$ cat src/rtl/reset_seq_gen.sv
// Reset sequence generator: turns async power-on and sync software requests into
// flop-driven preset/clear pulses held HOLD_CYCLES cycles, released synchronously.
module reset_seq_gen #(
  parameter int SYNC_STAGES = 2,
  parameter int HOLD_CYCLES = 16,
  parameter int CNT_W       = 8
) (
  input  logic clk,
  input  logic preset_n,
  input  logic sw_req,
  input  logic mode,
  output logic rst_clr_n,
  output logic rst_preset_n,
  output logic busy,
  output logic done
);

  typedef enum logic [1:0] {
    ST_SYNC = 2'd0,
    ST_HOLD = 2'd1,
    ST_IDLE = 2'd2
  } state_t;

  localparam logic [CNT_W-1:0] CNT_LAST = CNT_W'(HOLD_CYCLES - 1);

  state_t                 state_q, state_d;
  logic [SYNC_STAGES-1:0] sync_q, sync_d;
  logic [CNT_W-1:0]       cnt_q, cnt_d;
  logic                   mode_q, mode_d;
  logic                   clr_n_d, pre_n_d, busy_d, done_d;

  always_ff @(posedge clk or negedge preset_n) begin
    if (!preset_n) begin
      state_q      <= ST_SYNC;
      sync_q       <= '0;
      cnt_q        <= '0;
      mode_q       <= 1'b1;
      rst_clr_n    <= 1'b1;
      rst_preset_n <= 1'b0;
      busy         <= 1'b1;
      done         <= 1'b0;
    end else begin
      state_q      <= state_d;
      sync_q       <= sync_d;
      cnt_q        <= cnt_d;
      mode_q       <= mode_d;
      rst_clr_n    <= clr_n_d;
      rst_preset_n <= pre_n_d;
      busy         <= busy_d;
      done         <= done_d;
    end
  end

  always_comb begin
    state_d = state_q;
    sync_d  = {sync_q[SYNC_STAGES-2:0], 1'b1};
    cnt_d   = '0;
    mode_d  = mode_q;
    clr_n_d = rst_clr_n;
    pre_n_d = rst_preset_n;
    done_d  = 1'b0;
    case (state_q)
      ST_SYNC: begin
        clr_n_d = mode_q;
        pre_n_d = !mode_q;
        // Leave SYNC on the edge that loads 1 into the last stage, so the
        // synchronizer depth counts in full toward the release edge.
        if (sync_d[SYNC_STAGES-1]) state_d = ST_HOLD;
      end
      ST_HOLD: begin
        if (cnt_q == CNT_LAST) begin
          clr_n_d = 1'b1;
          pre_n_d = 1'b1;
          done_d  = 1'b1;
          state_d = ST_IDLE;
        end else begin
          clr_n_d = mode_q;
          pre_n_d = !mode_q;
          cnt_d   = cnt_q + 1'b1;
        end
      end
      ST_IDLE: begin
        if (sw_req) begin
          mode_d  = mode;
          clr_n_d = mode;
          pre_n_d = !mode;
          state_d = ST_HOLD;
        end
      end
      default: state_d = ST_SYNC;
    endcase
    busy_d = (state_d != ST_IDLE);
  end

endmodule

$ cat config.mk
export PLATFORM = ihp-sg13g2
export DESIGN_NAME = reset_seq_gen
export DESIGN_NICKNAME = d
export VERILOG_FILES = /design/src/rtl/reset_seq_gen.sv
export SDC_FILE = /design/constraint.sdc
export NUM_CORES = 1
export LEC_CHECK = 0
export BUFFER_PORTS_ARGS = -buffer_cell sg13g2_buf_2
export CAP_MARGIN = 20
export CORE_AREA = 18 18 81 84
export DETAILED_ROUTE_END_ITERATION = 12
export DIE_AREA = 0 0 99 102
export SLEW_MARGIN = 5
export SYNTH_ARGS = -nofsm -noshare
export SYNTH_HDL_FRONTEND = slang
export SYNTH_SLANG_ARGS = --single-unit
$ cat constraint.sdc
create_clock -name clk -period 1 [get_ports clk]
set_input_delay 0.2 -clock clk [delete_from_list [all_inputs] [get_ports clk]]
set_output_delay 0.2 -clock clk [all_outputs]
set_load 0.01 [all_outputs]
==> results.ini, run 1 <==
[yosys]
synth_compound_area_frac = 0.0855
syn_avg_cell_area_um2 = 18.7
synth_warnings = 1
yosys.area_share.xor_xnor = 0.0337
synth-simple-area-share = 0.213
synth_area_mm2 = 0.00129
synth_comb_area_leader = simple AND/OR/NAND/NOR gates
ys.flop_type = dfrbpq_1
synth_area_leaders = dfrbpq_1 (61%), o21ai_1 (4.9%), nor2b_1 (3.5%)
netlist_instances = 69
synthMuxAreaShare = 0.0281
synth_cell_types = 22
synth_top_area_share = 0.606
syn_nets = 73
synth_top_area_cell = dfrbpq_1
synth_seq_cells = 16
ys_seq_area_frac = 0.606

[floorplan]
fp-row-count = 17
start_util = 0.323
die_area_mm2 = 0.0101
num_io_pins = 8
die_h_um = 102
die_w_um = 99
tapCellCount = 0
core_mm2 = 0.00401

[min_path]
hp-class = in2async

[drt]
wl_um = 1650
drc = 0
via_per_inst = 5.92
vias = 497
ant_nets = 0
drt_iter0_drc = 28
dr.pass1.iters = 4
wire_per_inst_um = 19.6

[timing]
hold_viol_final = 0
worst_clock_skew_ps = 4.38
maxSlewViolCount = 0
final.period_utilization = 0.881
layout_min_cycle_time_ps = 881
relSlewSlack = 0.912
clock.fmax_mhz = 1140
final.setup.tns_ps = 0
drv_fanout = 0
finalSetupViolations = 0
tightestPinTransition_ps = 220
grt_setup_unrepaired = no

[critical_path]
crit_path_start_kind = flip-flop
required_ps = 1060
crit_type = reg2reg
arrival_ps = 940
worst-path-max-fanout = 5
r2r-start = cnt_q[1]
reg2reg_depth = 4
reg2reg_slack_ps = 120
reg2reg_to = state_q[0]
end_kind = flip-flop

[clocking]
cts_resized = 0
h-tree-depth = 2
cts.hold.buffers_added = 0
postCtsSetupRepairBufs = 0
cts_tree = built
clk_latency_ps = 170
numCtsBuffers = 5
cts.path.max_buffers = 2
cts.sinks = 16
clk_pin_slew_worst_paths_ps = 50
root_buffer = buf_2

[run]
maxCapViolations = 0

[outcome]
status = finished clean

[global_route]
antenna_found_initial = 0
grt_max_degree = 9
grt_use_total = 0.0280
grt.metal3_usage = 0.0390
first_global_vias = 528
gr-max-usage-layer = Metal2
grt_remaining_overflow = 0
grt_util_metal4 = 0
grt_pass1_wl_um = 2960
grtUsagemetal2 = 0.0766

[cells_and_area]
stdcell_area_mm2 = 0.00142
n_antenna_cell = 0
mostFrequentLayoutCells = dfrbpq_1 (16), buf_2 (12), o21ai_1 (7)
layout-drive-gt1-share = 0.143
final_nets = 90
n_fill_cell = 263
synthToLayoutAreaGrowth_pct = 9.96
final_common_cell = dfrbpq_1

[placed_design]
placed_cell_area_mm2 = 0.00138
numPortBuffers = 7
hpwl_um = 1280
gp_congestion = 0.451

[power_and_ir_drop]
leakagePower_nw = 165
power_density_mw_per_mm2 = 1040
ir_drop_v = 0.00370

-- kinds of logic (layout without fill, tap and decap cells) --
logic type                Yosys count  after routing
and+or+nand+nor                    29             29
xor gates and xnor gates            3              3
muxes                               2              2
AOI/OAI and AO/OA                  12             12
buffers and inverters               6             21
other                               1              1
DFF                                16             16
-- how the worst max path moves through the flow --
stage | startpoint | endpoint | slack (ps) | cells past startpoint
finish | cnt_q[1] | state_q[0] | 120 | 4
global route | cnt_q[1] | cnt_q[5] | 10 | 4
CTS | cnt_q[0] | state_q[0] | 100 | 4
detailed placement | cnt_q[0] | cnt_q[5] | 110 | 4
global placement | cnt_q[0] | cnt_q[5] | 130 | 4
floorplan | cnt_q[0] | cnt_q[6] | 140 | 3
-- layer usage --
layer	up-vias	share of wire	wire [um]
Metal1	277	-	-
Metal2	220	0.59	980
Metal3	0	0.41	669
Metal4	0	0	0
Metal5	-	0	0
-- critical path: stages (launching register included) --
cell and delay (ps):
dfrbpq_1 230, nand4_1 240, buf_1 140, o21ai_1 100, o21ai_1 60
-- through the flow --
stage          hold slack (ps)  utilization  worst slack, ps  instances  total power (W)
4_1_cts                    187        0.355             96.2         84          0.00149
2_1_floorplan              264            -              137         69          0.00120
3_5_place_dp               286        0.343              107         79          0.00127
5_1_grt                    168        0.355             14.3         84          0.00155
6_report                   194        0.355              119         84          0.00148
3_3_place_gp               278        0.343              135         79          0.00126
-- registers in the layout, summed over array words and instances, names as in the netlist --
register / flops
cnt_q: 8
state_q: 2
busy: 1
done: 1
mode_q: 1
rst_clr_n: 1
rst_preset_n: 1
sync_q: 1
-- power breakdown --
group	internal [W]	switching (W)
Clock	0.0000986	0.000126
Sequential	0.00100	0.0000675
Combinational	0.0000893	0.0000935
Total	0.00119	0.000287
-- area by class of cell --
class                           count  area (um^2)  area share
Sequential cell                    16          784       0.551
Multi-Input combinational cell     46          466       0.328
Timing Repair Buffer               11         92.5      0.0651
Clock buffer                        5         45.4      0.0319
Inverter                            5         27.2      0.0191
Tie cell                            1         7.26     0.00510
-- synthesized netlist by cell type (2+ instances only) --
cell / n
dfrbpq_1: 16
o21ai_1: 7
inv_1: 5
nor2_1: 5
nor2b_1: 5
a21oi_1: 4
nand2_1: 4
nand3_1: 3
mux2_1: 2
nand2b_1: 2
nand3b_1: 2
nand4_1: 2
or3_1: 2
xor2_1: 2
No activity file was read; power rests on OpenSTA's default activity.
==> run 2, diff against run 1 <==
PLACE_DENSITY = 0.61   (was unset)
==> results.ini, run 2 (synthesis results as in run 1) <==
[critical_path]
reg2reg_slack_ps = 110
worst-path-max-fanout = 4
crit_path_start_kind = flip-flop
crit_type = reg2reg
arrival_ps = 950
required_ps = 1060
end_kind = flip-flop

[timing]
hold_viol_final = 0
layout_min_cycle_time_ps = 886
finalSetupViolations = 0
maxSlewViolCount = 0
final.period_utilization = 0.886
relSlewSlack = 0.911
clock.fmax_mhz = 1130
grt_setup_unrepaired = no
tightestPinTransition_ps = 222
drv_fanout = 0
setup_slack_ps = 114
final.setup.tns_ps = 0
worst_clock_skew_ps = 4.85

[drt]
wl_metal3_um = 674
wl_metal2_um = 982
ant_nets = 0
drt_iter0_drc = 35
wl_metal4_um = 34
drc = 0
wire_per_inst_um = 19.7
dr.pass1.iters = 4
via_per_inst = 5.85
wl_um = 1690
vias = 503

[cells_and_area]
layout-drive-gt1-share = 0.151
largest_reg_flops = 8
n_antenna_cell = 0
reg_top3 = cnt_q: 8 flops, state_q: 2 flops
multiInputGateArea_um2 = 466
mostFrequentLayoutCells = dfrbpq_1 (16), buf_2 (12), o21ai_1 (7)
ff_latch_area_um2 = 784
synthToLayoutAreaGrowth_pct = 11.6
regMostFlops = cnt_q
final_common_cell = dfrbpq_1
final_nets = 92
n_fill_cell = 265

[clocking]
clk_latency_ps = 180
h-tree-depth = 2
cts.sinks = 16
cts.path.max_buffers = 2
cts_tree = built
numCtsBuffers = 5
cts_resized = 0
root_buffer = buf_2
clk_pin_slew_worst_paths_ps = 50

[power_and_ir_drop]
ir_drop_v = 0.00557
p_sw_w = 0.000303
pwr-share-clk = 0.153
power_density_mw_per_mm2 = 1040
comb_power_share = 0.139
sw_frac_of_total = 0.202
power.internal_w = 0.00120
power.share.sequential = 0.709
leakagePower_nw = 165

[floorplan]
die_area_mm2 = 0.0101
fp-row-count = 17
die_w_um = 99
num_io_pins = 8
core_mm2 = 0.00401
tapCellCount = 0
start_util = 0.323
die_h_um = 102

[global_route]
grt_remaining_overflow = 0
grt_max_degree = 9
antenna_found_initial = 0
grt_pass1_wl_um = 3000
first_global_vias = 532
grt_use_total = 0.0286

[outcome]
status = finished clean

[min_path]
hp-class = in2async

[placed_design]
gp_congestion = 0.453
place_ws_ps = 98.7
numPortBuffers = 7
hpwl_um = 1270

[run]
maxCapViolations = 0

run 2: what timing repair did:
| action | in CTS | in global routing |
|---|---|---|
| hold buffers | 0 | 0 |
| hold endpoints to repair | 0 | 0 |
| setup buffers | 0 | 1 |
| endpoints found under the setup margin | 0 | 3 |
run 2: worst max-delay path: stages (launching register included):
cell and delay (ps):
dfrbpq_1 190, buf_1 120, and4_1 210, nand3b_1 150, inv_1 60, nor3_1 40
run 2: area by class of cell:
class / instances / area share
flip-flops and latches: 16 / 0.543
clock buffers: 5 / 0.0314
inverters: 5 / 0.0188
repair buffers: 13 / 0.0791
multi-input cells: 46 / 0.323
tie cells: 1 / 0.00503
run 2: path summary, 6_finish.rpt:
| check | from | endpoint | cells past startpoint |
|---|---|---|---|
| worst max-delay path | cnt_q[1] | rst_clr_n | 5 |
| worst min register to register | mode_q | mode_q | 2 |
| max in group asynchronous | preset_n | rst_clr_n | 2 |
| min in group clk | sw_req | state_q[1] | 3 |
| worst max register to register | cnt_q[1] | rst_clr_n | 5 |
| worst min-delay path | preset_n | cnt_q[7] | 1 |
run 2: power groups by stage:
stage	Combinational, W	Sequential, W	Clock, W
global route	0.000244	0.00107	0.000264
detailed placement	0.000209	0.00107	0
finish	0.000208	0.00106	0.000229
CTS	0.000210	0.00106	0.000236
global placement	0.000204	0.00107	0
floorplan	0.000134	0.00107	0
run 2: layer usage:
metal	global-route usage	vias up	share of wire
Metal1	-	280	-
Metal2	0.0743	215	0.58
Metal3	0.0431	8	0.40
Metal4	0	0	0.020
Metal5	0	-	0
run 2: stage by stage:
step | area (um^2) | power (W) | cells | hold WS (ps) | util
after floorplan | 1290 | 0.00120 | 69 | 264 | -
after global placement | 1380 | 0.00127 | 80 | 281 | 0.345
after detailed placement | 1380 | 0.00128 | 80 | 287 | 0.345
after CTS | 1430 | 0.00151 | 85 | 179 | 0.357
after global routing | 1440 | 0.00158 | 86 | 162 | 0.360
final | 1440 | 0.00150 | 86 | 188 | 0.360
==> run 3, diff against run 2 <==
GPL_TIMING_DRIVEN = 0   (was unset)
==> results.ini, run 3 (synthesis results as in run 1) <==
[cells_and_area]
n_fill_cell = 265
regMostFlops = cnt_q
n_antenna_cell = 0
final_nets = 91
stdcell_area_mm2 = 0.00144
synthToLayoutAreaGrowth_pct = 11.5
layout-drive-gt1-share = 0.176
final_common_cell = dfrbpq_1
largest_reg_flops = 8
mostFrequentLayoutCells = dfrbpq_1 (16), buf_2 (13), o21ai_1 (7), inv_1 (5), nor2_1 (5)
reg_top3 = cnt_q: 8 flops, state_q: 2 flops

[floorplan]
die_w_um = 99
start_util = 0.323
tapCellCount = 0
fp-row-count = 17
core_mm2 = 0.00401
die_h_um = 102
die_area_mm2 = 0.0101
num_io_pins = 8

[drt]
vias = 499
wl_um = 1710
dr.pass1.iters = 2
via_per_inst = 5.87
drt_iter0_drc = 52
drc = 0
ant_nets = 0
wire_per_inst_um = 20.1

[placed_design]
hpwl_um = 1300
placed_cell_area_mm2 = 0.00138
place_ws_ps = -12.6
numPortBuffers = 7
gp_congestion = 0.452

[global_route]
grt_max_degree = 9
antenna_found_initial = 0
grt_pass1_wl_um = 2910
grt_remaining_overflow = 0
first_global_vias = 535
grt_use_total = 0.0277

[timing]
grt_setup_unrepaired = no
setup_slack_ps = 113
worst_clock_skew_ps = 5.40
hold_viol_final = 0
relSlewSlack = 0.913
maxSlewViolCount = 0
finalSetupViolations = 0
clock.fmax_mhz = 1130
layout_min_cycle_time_ps = 887
finalHoldWorstSlack_ps = 184
tightestPinTransition_ps = 219
final.period_utilization = 0.887
drv_fanout = 0

[critical_path]
r2r-start = cnt_q[4]
crit_type = reg2reg
reg2reg_depth = 4
arrival_ps = 950
reg2reg_to = rst_clr_n
reg2reg_slack_ps = 110
worst-path-max-fanout = 6
crit_path_start_kind = flip-flop
required_ps = 1060
critPathLaunch = cnt_q[4]
end_kind = flip-flop
cp-endpoint = rst_clr_n

[clocking]
cts.hold.buffers_added = 0
h-tree-depth = 2
clk_pin_slew_worst_paths_ps = 50
numCtsBuffers = 5
cts.path.max_buffers = 2
cts_tree = built
cts.sinks = 16
clk_latency_ps = 170
root_buffer = buf_2

[power_and_ir_drop]
ir_drop_v = 0.00307
leakagePower_nw = 164
power_density_mw_per_mm2 = 1030

[outcome]
status = finished clean

[min_path]
hp-class = in2async

[run]
maxCapViolations = 0

==> run 3: changes by cell type in the layout (fill, tap and decap cells not counted), sizes merged <==
cell	delta
buf	-1
==> run 3: worst max-delay path: stages (launching register included) <==
cell,delay [ps]
dfrbpq_1,230
or4_1,250
nand3b_1,180
inv_1,70
nor3_1,50
==> run 3: metal layers <==
metal	GRT usage	wire, um	vias up
Metal5	0	0	-
Metal4	0	10	0
Metal3	0.0390	681	4
Metal2	0.0757	1020	216
Metal1	-	-	279
==> run 3: timing repair <==
item	4_1_cts	5_1_grt
gates resized for setup	0	1
setup buffers	1	0
pin swaps	1	1
cloned	0	0
endpoints found under the setup margin	2	5
==> run 3: how the worst min path moves through the flow <==
stage	slack, ps	depth (start not counted)	to	start
2_1_floorplan	260	2	mode_q	mode_q
4_1_cts	180	1	cnt_q[7]	preset_n
3_3_place_gp	280	2	mode_q	mode_q
3_5_place_dp	290	2	mode_q	mode_q
6_report	180	1	cnt_q[7]	preset_n
5_1_grt	160	1	cnt_q[7]	preset_n
==> run 3: layout make-up <==
| type | count | area, um^2 | area share |
|---|---|---|---|
| plain buffers | 1 | 9.07 | 0.00629 |
| clock buffers | 5 | 45.4 | 0.0314 |
| inverters | 5 | 27.2 | 0.0189 |
| multi-input cells | 46 | 470 | 0.326 |
| flip-flops and latches | 16 | 784 | 0.543 |
| tie cells | 1 | 7.26 | 0.00503 |
| repair buffers | 11 | 99.8 | 0.0692 |
==> run 3: through the flow <==
| stage | total power (W) | util | setup TNS (ps) | instances |
|---|---|---|---|---|
| 5_1_grt | 0.00155 | 0.360 | 0 | 85 |
| 2_1_floorplan | 0.00120 | - | 0 | 69 |
| 6_report | 0.00148 | 0.360 | 0 | 85 |
| 4_1_cts | 0.00149 | 0.359 | 0 | 85 |
| 3_3_place_gp | 0.00126 | 0.338 | 0 | 76 |
| 3_5_place_dp | 0.00127 | 0.344 | -16.2 | 79 |
==> run 3: power breakdown <==
part,switching [W],internal [W],total (W)
registers,0.0000678,0.00100,0.00107
clock network,0.000123,0.0000985,0.000222
logic,0.0000942,0.0000955,0.000190
total,0.000285,0.00119,0.00148
